[src/rtl/readout_sequencer.sv]
// Streams the trigger-aligned contents of every channel sample RAM to the host link,
// one byte per handshake, channel 0 first; reports busy and a one-cycle done pulse.
module readout_sequencer #(
  parameter int ram_width = 10,
  parameter int nchan     = 4
) (
  input  logic                 clk,
  input  logic                 rstn,
  input  logic                 start_read,
  input  logic                 abort,
  input  logic                 data_ready,
  input  logic [ram_width-1:0] wraddress_triggerpoint,
  input  logic [ram_width-1:0] triggerpoint,
  input  logic [ram_width-1:0] nsmp,
  input  logic [7:0]           ram_q,
  output logic                 rden,
  output logic [ram_width-1:0] rdaddress,
  output logic [2:0]           chan_sel,
  output logic [7:0]           tx_data,
  output logic                 tx_valid,
  input  logic                 tx_ready,
  output logic                 busy,
  output logic                 done
);

  // state  | meaning
  // IDLE   | waiting for start_read with data_ready
  // ADDR   | rden high, address of sample k presented
  // LAT    | RAM read latency
  // SEND   | byte offered on tx_data until accepted
  // FINISH | done pulse, back to IDLE
  localparam logic [2:0] S_IDLE   = 3'd0;
  localparam logic [2:0] S_ADDR   = 3'd1;
  localparam logic [2:0] S_LAT    = 3'd2;
  localparam logic [2:0] S_SEND   = 3'd3;
  localparam logic [2:0] S_FINISH = 3'd4;

  localparam int         KW        = ram_width + 1;
  localparam logic [2:0] LAST_CHAN = 3'(nchan - 1);

  logic [2:0]           state_q, state_d;
  logic [ram_width-1:0] base_q, base_d;
  logic [ram_width-1:0] nsmp_q, nsmp_d;
  logic [KW-1:0]        k_q, k_d;
  logic [2:0]           chan_q, chan_d;
  logic                 rden_q, rden_d;
  logic [ram_width-1:0] rdaddr_q, rdaddr_d;
  logic [7:0]           tx_data_q, tx_data_d;
  logic                 tx_valid_q, tx_valid_d;
  logic                 busy_q, busy_d;
  logic                 done_q, done_d;

  logic [KW-1:0]        nsmp_ext;
  logic                 last_smp;
  logic [ram_width-1:0] start_base;

  // nsmp == 0 stands for a full RAM, hence the extra top bit
  assign nsmp_ext   = {(nsmp_q == '0), nsmp_q};
  assign last_smp   = (k_q == nsmp_ext - KW'(1));
  assign start_base = wraddress_triggerpoint - triggerpoint;

  always_comb begin
    state_d    = state_q;
    base_d     = base_q;
    nsmp_d     = nsmp_q;
    k_d        = k_q;
    chan_d     = chan_q;
    rden_d     = 1'b0;
    rdaddr_d   = rdaddr_q;
    tx_data_d  = tx_data_q;
    tx_valid_d = tx_valid_q;
    busy_d     = busy_q;
    done_d     = 1'b0;

    case (state_q)
      S_IDLE: begin
        if (start_read && data_ready) begin
          base_d   = start_base;
          nsmp_d   = nsmp;
          k_d      = '0;
          chan_d   = 3'd0;
          busy_d   = 1'b1;
          rden_d   = 1'b1;
          rdaddr_d = start_base;
          state_d  = S_ADDR;
        end
      end
      S_ADDR: state_d = S_LAT;
      S_LAT: begin
        tx_data_d  = ram_q;
        tx_valid_d = 1'b1;
        state_d    = S_SEND;
      end
      S_SEND: begin
        if (tx_valid_q && tx_ready) begin
          tx_valid_d = 1'b0;
          if (!last_smp) begin
            k_d      = k_q + KW'(1);
            rden_d   = 1'b1;
            rdaddr_d = base_q + k_q[ram_width-1:0] + ram_width'(1);
            state_d  = S_ADDR;
          end else if (chan_q != LAST_CHAN) begin
            chan_d   = chan_q + 3'd1;
            k_d      = '0;
            rden_d   = 1'b1;
            rdaddr_d = base_q;
            state_d  = S_ADDR;
          end else begin
            busy_d  = 1'b0;
            done_d  = 1'b1;
            state_d = S_FINISH;
          end
        end
      end
      S_FINISH: state_d = S_IDLE;
      default:  state_d = S_IDLE;
    endcase

    // abort wins over everything, including a handshake on the same edge
    if (abort && state_q != S_IDLE) begin
      state_d    = S_IDLE;
      tx_valid_d = 1'b0;
      rden_d     = 1'b0;
      busy_d     = 1'b0;
      done_d     = 1'b0;
    end
  end

  always_ff @(posedge clk or negedge rstn) begin
    if (!rstn) begin
      state_q    <= S_IDLE;
      base_q     <= '0;
      nsmp_q     <= '0;
      k_q        <= '0;
      chan_q     <= 3'd0;
      rden_q     <= 1'b0;
      rdaddr_q   <= '0;
      tx_data_q  <= 8'd0;
      tx_valid_q <= 1'b0;
      busy_q     <= 1'b0;
      done_q     <= 1'b0;
    end else begin
      state_q    <= state_d;
      base_q     <= base_d;
      nsmp_q     <= nsmp_d;
      k_q        <= k_d;
      chan_q     <= chan_d;
      rden_q     <= rden_d;
      rdaddr_q   <= rdaddr_d;
      tx_data_q  <= tx_data_d;
      tx_valid_q <= tx_valid_d;
      busy_q     <= busy_d;
      done_q     <= done_d;
    end
  end

  assign rden      = rden_q;
  assign rdaddress = rdaddr_q;
  assign chan_sel  = chan_q;
  assign tx_data   = tx_data_q;
  assign tx_valid  = tx_valid_q;
  assign busy      = busy_q;
  assign done      = done_q;

endmodule

[config.mk]
export PLATFORM = ihp-sg13g2
export DESIGN_NAME = readout_sequencer
export DESIGN_NICKNAME = d
export VERILOG_FILES = /design/src/rtl/readout_sequencer.sv
export SDC_FILE = /design/constraint.sdc
export NUM_CORES = 1
export LEC_CHECK = 0
export ABC_AREA = 1
export BUFFER_PORTS_ARGS = -buffer_cell sg13g2_buf_1
export CAP_MARGIN = 20
export CORE_ASPECT_RATIO = 0.6
export CORE_MARGIN = 20
export CORE_UTILIZATION = 55
export DETAILED_ROUTE_END_ITERATION = 16
export GPL_TIMING_DRIVEN = 0
export PLACE_DENSITY = 0.88
export SETUP_SLACK_MARGIN = 0.05
export SLEW_MARGIN = 20
export SYNTH_ARGS = -nofsm -noshare
export SYNTH_HDL_FRONTEND = slang
export SYNTH_SLANG_ARGS = --single-unit
[constraint.sdc]
create_clock -name clk -period 2.1 [get_ports clk]
set_input_delay 0.42 -clock clk [delete_from_list [all_inputs] [get_ports clk]]
set_output_delay 0.42 -clock clk [all_outputs]
set_load 0.01 [all_outputs]
# --- Word level (Yosys, flattened, before mapping) ---
# Cells that the tools add are included.
word_totals:
  ff_bits: 59
  inputBits: 44
  output_inout_bits: 25
  word_cells: 87
classes:
  add_sub_neg: 6
  eq_ne: 14
  n_mux: 41
  reduce_logical: 15
ops:
  columns: ["cell", "n"]
  rows:
  - ["11-bit two-way mux", 4]
  - ["10-bit two-way mux", 4]
  - ["3-bit two-way mux", 9]
  - ["11-bit case mux with 2 select lines", 1]
  - ["10-bit case mux with 2 select lines", 1]
  - ["1-bit two-way mux", 17]
  - ["3-bit != test, second input constant", 5]
  - ["3-bit case mux with 4 select lines", 1]
  - ["11-bit by 1-bit adder with 11-bit output, second input constant", 1]
  - ["11-bit == test", 1]
  - ["11-bit by 1-bit subtractor with 11-bit output, second input constant", 1]
  - ["10-bit by 1-bit adder with 10-bit output, second input constant", 1]
  - ["10-bit adder", 1]
  - ["10-bit zero test", 1]
  - ["5-bit AND reduction", 2]
  - ["10-bit subtractor", 1]
  - ["3-bit nonzero test", 3]
  - ["2-bit != test, second input constant", 4]
  - ["3-bit by 2-bit == test with 1-bit output, second input constant", 2]
  - ["1-bit case mux with 2 select lines", 3]
  - ["3-bit case mux with 2 select lines", 1]
  - ["2-bit AND reduction", 3]
  - ["4-bit AND reduction", 1]
  - ["3-bit by 1-bit adder with 3-bit output, second input constant", 1]
  - ["5 further kinds", 7]

# --- Logic depth before layout (Yosys ltp) ---
# Gate-level depths: netlist (run 1).
logic_depth:
  depth_word: 7
  mapped_depth: 21
  depth_no_buf: 21

# --- Worst setup path before layout (run 1) ---
# OpenSTA, ideal clock, no wires.
synth_timing:
  kind: "input -> register"
  start: "in triggerpoint[0]"
  end: "reg rdaddr_q[9] (netlist: rdaddress[9])"
  setup_ps: 117
  arrival_ps: 1545
  required_ps: 1983
  path_slack_ps: 438
  path_stages: 20
  n_path_buf: 0
  cell_sequence: "inv_1 > nor2_1 > o21ai_1 > nand2_1 > nand2_1 > nand2_1 > nand2_1 > nand2_1 > nand2_1 > nand2_1 > nand2_1 > nand2_1 > nand2_1 > nand2_1 > nand2_1 > nand2_1 > nand3_1 > nand3_1 > nand3_1 > nand2_1"
synth_via:
  elab_chain_cells: 3
synth_rtl:
  columns: ["element", "line", "text"]
  rows:
  - ["start, declared", "13", "input logic [ram_width-1:0] triggerpoint,"]
  - ["10-bit subtractor", "60", "assign start_base = wraddress_triggerpoint - triggerpoint;"]
  - ["10-bit two-way mux", "77", "if (start_read && data_ready) begin"]
  - ["10-bit case mux with 2 select lines", "75", "case (state_q)"]
  - ["end signal, assigned", "149", "rdaddr_q <= rdaddr_d;"]
  - ["end, declared", "47", "logic [ram_width-1:0] rdaddr_q, rdaddr_d;"]
# Every way passes these cells. The select of a mux whose other input is x is not followed.
# A chain may end at the register's enable or synchronous reset.

# --- Worst setup path after layout (run 1) ---
layout_timing:
  start: "reg nsmp_q[1]"
  end: "reg k_q[3]"
layout_via:
  elab_chain_cells: 6
  word_cells_on_any_way: 8
  cone_classes: "1 x add/sub; 2 x eq/ne; 3 x mux; 2 x reduce/logical"
layout_rtl:
  columns: ["element", "line", "text"]
  rows:
  - ["start, declared", "43", "logic [ram_width-1:0] nsmp_q, nsmp_d;"]
  - ["start signal, assigned", "145", "nsmp_q <= nsmp_d;"]
  - ["10-bit zero test", "58", "assign nsmp_ext = {(nsmp_q == '0), nsmp_q};"]
  - ["11-bit by 1-bit subtractor with 11-bit output (*)", "59", "assign last_smp = (k_q == nsmp_ext - KW'(1));"]
  - ["11-bit == test (*)", "59", null]
  - ["11-bit two-way mux", "97", "if (!last_smp) begin"]
  - ["11-bit two-way mux", "95", "if (tx_valid_q && tx_ready) begin"]
  - ["11-bit case mux with 2 select lines", "75", null]
  - ["end signal, assigned", "146", "k_q <= k_d;"]
  - ["end, declared", "44", "logic [KW-1:0] k_q, k_d;"]
# Mark *: on every way between the ends. The rest lies on a longest branch, timed or not. The select of a mux whose other input is x is not followed.

==> impl_metrics.ini, run 1 <==
[synth]
ys.flop_type = dfrbpq_1
synth_top_area_share_pct = 44.5
synth_cell_type_count = 30
synth_area_leaders = dfrbpq_1, nand2_1, xnor2_1
yosysSeqAreaShare_pct = 44.5
ys_seq_elements = 59
syn_inst = 454
synth_area_sq_um = 6500
synth_warnings = 1
synth_nets = 498
syn_avg_cell_area_sq_um = 14.3
synth_top_cell_by_area = dfrbpq_1

[power_and_ir_drop]
vdd_ir_drop_max_mv = 9.56
p_per_area_nw_per_um2 = 732
p_comb_share_pct = 36.0
clkPwrFrac_pct = 26.1
p_leak_nw = 248
seqPwrFrac_pct = 37.9
switching_share_pct = 30.2
internal_power_w = 0.00425
power_switching_w = 0.00184

[grt]
antenna_found_initial = 0
grt_pass1_vias = 3478
grt_max_degree = 17
grt_use_total_pct = 9.21
overflow = 0
grt_pass1_wl_um = 23500

[cells_and_area]
antennaDiodeCount = 0
utilization_pct = 75.0
syn_to_final_growth_pct = 28.0
drive_gt1_share_pct = 8.83
layout.nets = 630
fillerInstances = 445
multiInputGateArea_sq_um = 3180
final_common_cell = buf_1
seqCellArea_sq_um = 2890
layout_common_cells = buf_1, nand2_1, dfrbpq_1

[critical_path]
cp-end-kind = flop
cp_data_arrival_time_ps = 2200
crit_fanout = 7
crit_type = flop to flop
crit_path_start_kind = flop
reg2reg_depth = 18
required_ps = 2250

[sta]
fmax_mhz = 486
fin_setup_tns_ps = 0
slew_violations = 0
setup_viol = 0
min_period_over_period_pct = 97.9
hold_viol = 0
skew_ps = 5.37
worst_slew_pin_slew_ps = 368
slew_headroom_pct = 85.3
rsz0062_at_grt = true
period_needed_ps = 2060
drv_fanout = 1

[detailed_routing]
via_per_inst = 6.32
wl_um = 16800
first_pass_iters = 4
vias = 3725
wl_per_cell_um = 28.5
ant_nets = 0
drc = 0
drt_iter0_drc = 347

[floorplan]
die_h_um = 124
ioPinCount = 69
initial_core_util_pct = 58.6
die_w_um = 180
dieArea_sq_um = 22400
taps = 0
rows = 21
core-area_sq_um = 11100

[clocking]
clkLatencyLatePin_ps = 290
tritoncts = built
holdBufCountCts = 0
cts_made_buffers = 17
clock-sinks = 59
path_clk_slew_ps = 30
htreeDepth = 4
clockBufferDepth = 2
cts-root-buf = buf_8

[run_status]
violations = fanout limit
status = finished with violations

[job]
drv_cap = 0

[worst_hold_path]
min_path_type = flop to flop
worstHoldPathCells = 2

[placed_design]
place.port_buffers = 68
hpwlAfterDp_um = 11800
gp_congestion = 0.541
[through the flow]
stage	cell area (sq um)	worst slack [ps]	total power [W]	hold slack (ps)	cells
2_1_floorplan	6500	438	0.00351	281	454
3_3_place_gp	6990	22.3	0.00390	269	522
3_5_place_dp	7130	-422	0.00407	279	542
4_1_cts	7990	79.4	0.00574	280	568
5_1_grt	8320	-119	0.00635	280	589
6_report	8320	43.8	0.00609	291	589
[critical path, stage by stage, from the launching register on]
cell and delay [ps]:
dfrbpq_2 190, nor2_2 90, nand3b_1 170, nor2_2 90, nand2b_2 80, buf_1 90
nand2_1 50, xnor2_1 80, nor4_2 180, nand3_1 140, nor2_2 160, nand2_2 90
nand2_2 60, buf_8 80, buf_16 80, inv_16 30, buf_16 70, buf_1 90
o21ai_1 110
[power groups by stage]
stage	Sequential, W	Combinational, W	Clock, W
after floorplan	0.00231	0.00120	0
after global placement	0.00229	0.00160	0
after detailed placement	0.00231	0.00176	0
after CTS	0.00230	0.00185	0.00158
after global routing	0.00234	0.00236	0.00164
final	0.00231	0.00219	0.00159
[final timing paths]
| kind | to | start | slack, ps |
|---|---|---|---|
| max | k_q[3] | nsmp_q[1] | 40 |
| min | chan_sel[2] | chan_sel[2] | 290 |
| max reg2reg | k_q[3] | nsmp_q[1] | 40 |
| min reg2reg | chan_sel[2] | chan_sel[2] | 290 |
| max in group asynchronous | chan_sel[1] | rstn | 1060 |
| min in group asynchronous | rdaddress[8] | rstn | 660 |
[cell families (layout without fill, tap and decap cells)]
family / after synthesis / after routing / synth area share (%)
flops: 59 / 59 / 44.5
xor+xnor: 37 / 37 / 8.27
mux: 15 / 15 / 4.22
simple gates: 201 / 201 / 25.2
compound gates: 75 / 75 / 10.8
buf+inv: 67 / 202 / 7.07
[repair_timing]
item	in CTS	in global routing
pin swaps	6	13
gates resized for setup	11	21
setup buffers	4	21
endpoints found under the hold margin	0	0
endpoints found under the setup margin	22	21
[routing by layer]
metal	global-route usage, %	up-vias	wire length [um]
Metal5	0	-	114
Metal4	0.263	11	1290
Metal3	14.9	248	6870
Metal2	22.6	1682	8510
Metal1	-	1784	-
[synth_stat cells, types with 3 or more instances]
| cell type | number |
|---|---|
| buf_8 | 3 |
| a21oi_1 | 27 |
| dfrbpq_1 | 59 |
| a22oi_1 | 7 |
| and2_1 | 4 |
| nor2b_1 | 4 |
| xnor2_1 | 27 |
| xor2_1 | 10 |
| inv_1 | 52 |
| nand3_1 | 24 |
| nand2_1 | 86 |
| mux2_1 | 14 |
| nor3_1 | 7 |
| buf_1 | 8 |
| o21ai_1 | 39 |
| nand3b_1 | 3 |
| nor2_1 | 43 |
| nor2_2 | 4 |
| nand2b_1 | 17 |
| nand2_2 | 4 |
[flip-flops by register name, summed over array words and instances, names as in the netlist]
signal,cells
k_q,11
nsmp_q,10
done,1
busy,1
chan_sel,3
rdaddress,10
state_q,3
base_q,10
tx_valid,1
rden,1
tx_data,8
[area by class of cell]
class / instances / area share [%]
Multi-Input combinational cell: 328 / 38.2
Clock inverter: 5 / 0.327
Inverter: 55 / 4.04
Sequential cell: 59 / 34.8
Clock buffer: 17 / 9.01
Buffer: 12 / 2.09
Timing Repair Buffer: 113 / 11.5
Note: power is estimated with default switching activity, not from simulation.
==> inputs of run 2 (changes only) <==
--- a/config.mk
+++ b/config.mk
@@ -5,7 +5,7 @@
 export SDC_FILE = /design/constraint.sdc
 export NUM_CORES = 1
 export LEC_CHECK = 0
-export ABC_AREA = 1
+export ABC_AREA = 0
 export BUFFER_PORTS_ARGS = -buffer_cell sg13g2_buf_1
 export CAP_MARGIN = 20
 export CORE_ASPECT_RATIO = 0.6
@@ -13,7 +13,7 @@
 export CORE_UTILIZATION = 55
 export DETAILED_ROUTE_END_ITERATION = 16
 export GPL_TIMING_DRIVEN = 0
-export PLACE_DENSITY = 0.88
+export PLACE_DENSITY = 0.87
 export SETUP_SLACK_MARGIN = 0.05
 export SLEW_MARGIN = 20
 export SYNTH_ARGS = -nofsm -noshare
==> constraint.sdc (replaced) <==
create_clock -name clk -period 2.6 [get_ports clk]
set_input_delay 0.52 -clock clk [delete_from_list [all_inputs] [get_ports clk]]
set_output_delay 0.52 -clock clk [all_outputs]
set_load 0.01 [all_outputs]
==> run 2 against run 1 <==
Against the previous run:
- fmax is 9.7% lower
- hold slack worse by 4.0 ps
- final cell count is 5.6% lower
- cell area is 1.9% lower
- the flow still finishes with violations (fanout limit)
- global-route usage is 0.35 points lower
- combinational power is 33% lower
- die area is 2.0% higher
- setup slack better by 280 ps
- power is 24% lower
- critical path type unchanged
- synthesized cell count is 3.7% lower
- sequential share of layout area is 0.64 points higher
- critical endpoint is now k_q[7]
==> impl_metrics.ini, run 2 <==
[critical_path]
cp-end-kind = flop
required_ps = 2750
crit_top_cell = o21ai_1
cp_data_arrival_time_ps = 2430
crit_path_start_kind = flop
crit_type = flop to flop
r2r-start = k_q[3]
crit_fanout = 8
cpMaxStageDelayCell = mux2_1
reg2reg_depth = 15
rrSetupSlack_ps = 320
crit_chain = buf_1, xnor2_1, mux2_1, o21ai_1, nand3b_1, nor4_2, buf_2, nand4_1, nand2_1, buf_4, buf_2, buf_8, buf_1, o21ai_1, o21ai_1
reg2reg_to = k_q[7]
slowest_delay_ps = 190

[cells_and_area]
layout.nets = 597
largest_reg_flops = 11
seqCellArea_sq_um = 2890
multiInputGateArea_sq_um = 3430
fillerInstances = 514
antennaDiodeCount = 0
regMostFlops = k_q
design_area_sq_um = 8160
layout_common_cells = buf_1, dfrbpq_1, o21ai_1
syn_to_final_growth_pct = 22.2
drive_gt1_share_pct = 4.68
final_common_cell = buf_1

[placed_design]
dpl-instance-area_sq_um = 7350
gp_congestion = 0.535
place.port_buffers = 67
hpwlAfterDp_um = 11500

[sta]
slew_headroom_pct = 84.8
period_needed_ps = 2280
worst_slew_pin_slew_ps = 382
drv_fanout = 1
setup_viol = 0
skew_ps = 9.44
slew_violations = 0
fmax_mhz = 439
fin_setup_tns_ps = 0
hold_viol = 0
min_period_over_period_pct = 87.6
rsz0062_at_grt = false

[detailed_routing]
drc = 0
ant_nets = 0
first_pass_iters = 4
wl_um = 14900
via_per_inst = 6.26
drt_iter0_drc = 199
vias = 3481
wl_per_cell_um = 26.8

[synth]
synth_nets = 481
ys_seq_elements = 59
ys.flop_type = dfrbpq_1
synth_top_cell_by_area = dfrbpq_1
yosysSeqAreaShare_pct = 43.3
synth_top_area_share_pct = 43.3
synth.most_common_cell = dfrbpq_1
yosys-top-cells-count = dfrbpq_1, o21ai_1, nor2_1, nand2_1, a21oi_1
synth_area_leaders = dfrbpq_1, mux2_1, o21ai_1
synth_area_sq_um = 6680
syn_inst = 437
synth_warnings = 1
synth_cell_type_count = 29
syn_avg_cell_area_sq_um = 15.3

[grt]
grt_pass1_wl_um = 23000
antenna_found_initial = 0
grt_pass1_vias = 3451
grt_max_degree = 17
grt_use_total_pct = 8.85
overflow = 0

[floorplan]
initial_core_util_pct = 59.2
die_h_um = 125
rows = 21
core-area_sq_um = 11300
die_w_um = 182
ioPinCount = 69
dieArea_sq_um = 22800
taps = 0

[worst_hold_path]
hold_path_end = rdaddress[0]
min_path_type = flop to flop
hold_path.startpoint = rdaddress[0]
worstHoldPathCells = 2

[clocking]
clkLatencyLatePin_ps = 290
cts-root-buf = buf_8
cts_made_buffers = 17
tritoncts = built
htreeDepth = 4
path_clk_slew_ps = 30
clock-sinks = 59
clockBufferDepth = 2

[job]
drv_cap = 0

[power_and_ir_drop]
p_per_area_nw_per_um2 = 567
vdd_ir_drop_max_mv = 9.73
p_leak_nw = 253

[run_status]
status = finished with violations
violations = fanout limit
-- run 2: cell count changes in the layout (fill, tap and decap cells not counted), sizes merged, moves of 4 or more --
cell and change:
a21oi +6, nor2b +6, or2 +7, nand2b -4, nand2 -48, mux2 +9
and2 +10, inv -39, a221oi +6, a22oi -4, o21ai +9, or3 +5
nand3 -16
-- run 2: power breakdown --
part | switching [W] | internal (W)
Sequential | 0.000167 | 0.00172
Combinational | 0.000812 | 0.000656
Clock | 0.000348 | 0.000924
-- run 2: cells by family (layout without fill, tap and decap cells) --
family	count (synthesis)	after routing	synth area share, %
and+or+nand+nor	174	174	22.7
AOI/OAI and AO/OA	95	95	13.7
DFF	59	59	43.3
buffers and inverters	46	165	5.30
xor gates and xnor gates	39	39	8.48
muxes	24	24	6.52
-- run 2: layout make-up --
| type | instances | share of cell area, % |
|---|---|---|
| Multi-Input combinational cell | 332 | 42.1 |
| Sequential cell | 59 | 35.4 |
| Clock buffer | 17 | 9.18 |
| Timing Repair Buffer | 97 | 8.67 |
| Buffer | 30 | 3.27 |
| Inverter | 16 | 1.07 |
| Clock inverter | 5 | 0.333 |
-- run 2: stage by stage --
| step | utilization (%) | cells | setup WS, ps | hold WS [ps] | total power, W |
|---|---|---|---|---|---|
| final | 72.4 | 556 | 322 | 287 | 0.00462 |
| after global routing | 72.4 | 556 | 132 | 302 | 0.00484 |
| after CTS | 72.1 | 553 | 72.7 | 290 | 0.00463 |
| after detailed placement | 65.2 | 530 | -75.2 | 276 | 0.00332 |
| after global placement | 63.5 | 504 | 444 | 274 | 0.00318 |
| after floorplan | - | 437 | 820 | 268 | 0.00286 |
-- run 2: what timing repair did --
| item | in CTS | in global routing |
|---|---|---|
| resized for setup | 0 | 1 |
| endpoints found under the setup margin | 10 | 11 |
| hold buffers | 0 | 0 |
| pin swaps | 1 | 1 |
| setup buffers | 1 | 3 |
-- run 2: how the worst max path moves through the flow --
stage	from	endpoint	slack, ps	depth (start not counted)
after CTS	nsmp_q[0]	k_q[7]	70	14
after global routing	k_q[3]	k_q[7]	130	15
after global placement	rstn	rdaddress[2]	440	1
final	k_q[3]	k_q[7]	320	15
after detailed placement	nsmp_q[0]	k_q[7]	-80	14
after floorplan	nsmp_q[0]	rdaddress[7]	820	12
-- run 2: worst max-delay path: cells and delay by family, from the launching register on --
kind | cells | cell delay (ps)
buf+inv | 6 | 860
flops | 1 | 160
xor+xnor | 1 | 160
mux | 1 | 190
compound gates | 3 | 270
simple gates | 4 | 480
-- run 2: routing by layer --
metal	vias up	track usage, %	wire length [um]
Metal1	1755	-	-
Metal2	1582	22.0	7230
Metal3	139	14.0	6780
Metal4	5	0.478	838
Metal5	-	0	45
==> inputs of run 3 (changes only) <==
--- a/config.mk
+++ b/config.mk
@@ -10,10 +10,10 @@
 export CAP_MARGIN = 20
 export CORE_ASPECT_RATIO = 0.6
 export CORE_MARGIN = 20
-export CORE_UTILIZATION = 55
+export CORE_UTILIZATION = 33
 export DETAILED_ROUTE_END_ITERATION = 16
 export GPL_TIMING_DRIVEN = 0
-export PLACE_DENSITY = 0.87
+export PLACE_DENSITY = 0.6
 export SETUP_SLACK_MARGIN = 0.05
 export SLEW_MARGIN = 20
 export SYNTH_ARGS = -nofsm -noshare
==> run 3 against run 2 <==
Against the previous run:
- the run still ends with fanout limit unresolved
- clock power about the same
- final cell count down 0.18%
- hold slack worse by 3.7 ps
- cell area about the same
- clock-buffer cell count unchanged
- critical path depth unchanged
- die area up 47%
- setup slack better by 2.6 ps
- global-route usage down 2.9 points
- critical endpoint unchanged
- highest routed layer is now Metal4
==> impl_metrics.ini, run 3 (synthesis gave the netlist of run 2 again) <==
[cells_and_area]
final_common_cell = buf_1
regMostFlops = k_q
layout.nets = 596
drive_gt1_share_pct = 4.68
largest_reg_flops = 11
multiInputGateArea_sq_um = 3430
seqCellArea_sq_um = 2890
syn_to_final_growth_pct = 22.1
layout_common_cells = buf_1, dfrbpq_1, o21ai_1
antennaDiodeCount = 0
fillerInstances = 1214

[sta]
skew_ps = 26.3
fin_ws_ps = 325
rsz0062_at_grt = false
drv_fanout = 1
worst_slew_pin_slew_ps = 353
hold_viol = 0
slew_violations = 0
fin_setup_tns_ps = 0
fmax_mhz = 439
slew_headroom_pct = 85.9
min_period_over_period_pct = 87.5
period_needed_ps = 2280
setup_viol = 0

[clocking]
clock-sinks = 59
path_clk_slew_ps = 30
clockBufferDepth = 2
clkLatencyLatePin_ps = 310
cts_made_buffers = 17
htreeDepth = 4
tritoncts = built
cts-root-buf = buf_8

[placed_design]
gp_congestion = 0.543
place_ws_ps = -128
hpwlAfterDp_um = 11600
place.port_buffers = 67

[grt]
grt_pass1_wl_um = 22100
grt_max_degree = 17
grt_use_total_pct = 5.92
antenna_found_initial = 0
grt_pass1_vias = 3459
overflow = 0

[critical_path]
cp-end-kind = flop
r2r-start = nsmp_q[0]
reg2reg_to = k_q[7]
cp_data_arrival_time_ps = 2440
crit_path_start_kind = flop
reg2reg_depth = 15
crit_type = flop to flop
required_ps = 2760
cp-startpoint = nsmp_q[0]
rrSetupSlack_ps = 320
crit_fanout = 8

[detailed_routing]
drc = 0
wl_um = 14300
first_pass_iters = 4
wl_per_cell_um = 25.8
via_per_inst = 5.94
drt_iter0_drc = 138
vias = 3298
ant_nets = 0

[floorplan]
ioPinCount = 69
taps = 0
rows = 28
initial_core_util_pct = 34.4
die_h_um = 150
dieArea_sq_um = 33600
core-area_sq_um = 19400
die_w_um = 224

[power_and_ir_drop]
p_leak_nw = 748
p_per_area_nw_per_um2 = 562
vdd_ir_drop_max_mv = 4.10
power_w = 0.00458

[worst_hold_path]
worstHoldPathCells = 2
hold_path_end = rdaddress[1]
hold_path.startpoint = rdaddress[1]
min_path_type = flop to flop

[run_status]
violations = fanout limit
status = finished with violations

[job]
drv_cap = 0
==> run 3: cell types whose count changed in the layout (fill, tap and decap cells not counted) <==
cell	change
buf_1	-1
==> run 3: final cells by class <==
| cell class | count | area share, % |
|---|---|---|
| multi-input combinational | 332 | 42.1 |
| sequential | 59 | 35.4 |
| clock buffer | 17 | 9.19 |
| timing repair buffer | 96 | 8.59 |
| buffer | 30 | 3.27 |
| inverter | 16 | 1.07 |
| clock inverter | 5 | 0.334 |
==> run 3: power by group <==
part	switching [W]	total [W]	internal [W]
Clock	0.000352	0.00128	0.000926
Sequential	0.000157	0.00187	0.00172
Combinational	0.000775	0.00143	0.000656
==> run 3: routing by layer <==
| metal | global-route usage, % | vias up | routed length (um) |
|---|---|---|---|
| Metal1 | - | 1766 | - |
| Metal2 | 12.5 | 1488 | 6480 |
| Metal3 | 11.3 | 44 | 7680 |
| Metal4 | 0 | 0 | 157 |
| Metal5 | 0 | - | 0 |
==> run 3: worst max path at each step <==
stage,end,depth (start not counted)
finish,k_q[7],15
global route,k_q[7],15
CTS,rdaddress[5],14
detailed placement,k_q[3],14
global placement,rdaddress[6],1
floorplan,rdaddress[7],12
==> run 3: repair_timing <==
| item | 4_1_cts | 5_1_grt |
|---|---|---|
| hold buffers | 0 | 0 |
| endpoints found under the setup margin | 11 | 11 |
| gates resized for setup | 0 | 1 |
| pin swaps | 1 | 1 |
| setup buffers | 1 | 2 |
==> run 3: worst max-delay path: stages, from the launching register on <==
cell,delay [ps]
dfrbpq_1,170
buf_4,80
or4_1,250
nor4_2,200
mux2_1,150
a22oi_1,90
nor4_2,140
buf_2,130
nand4_1,130
nand2_1,60
buf_4,100
buf_2,140
buf_8,110
buf_1,210
o21ai_1,120
o21ai_1,50
==> run 3: metrics by stage <==
stage          cells  instance area (sq um)  hold slack [ps]  util (%)
3_5_place_dp     530                   7350              280      37.9
4_1_cts          553                   8140              287      41.9
6_report         555                   8150              283      42.0
5_1_grt          555                   8150              313      42.0
3_3_place_gp     504                   7160              274      36.9
2_1_floorplan    437                   6680              268         -
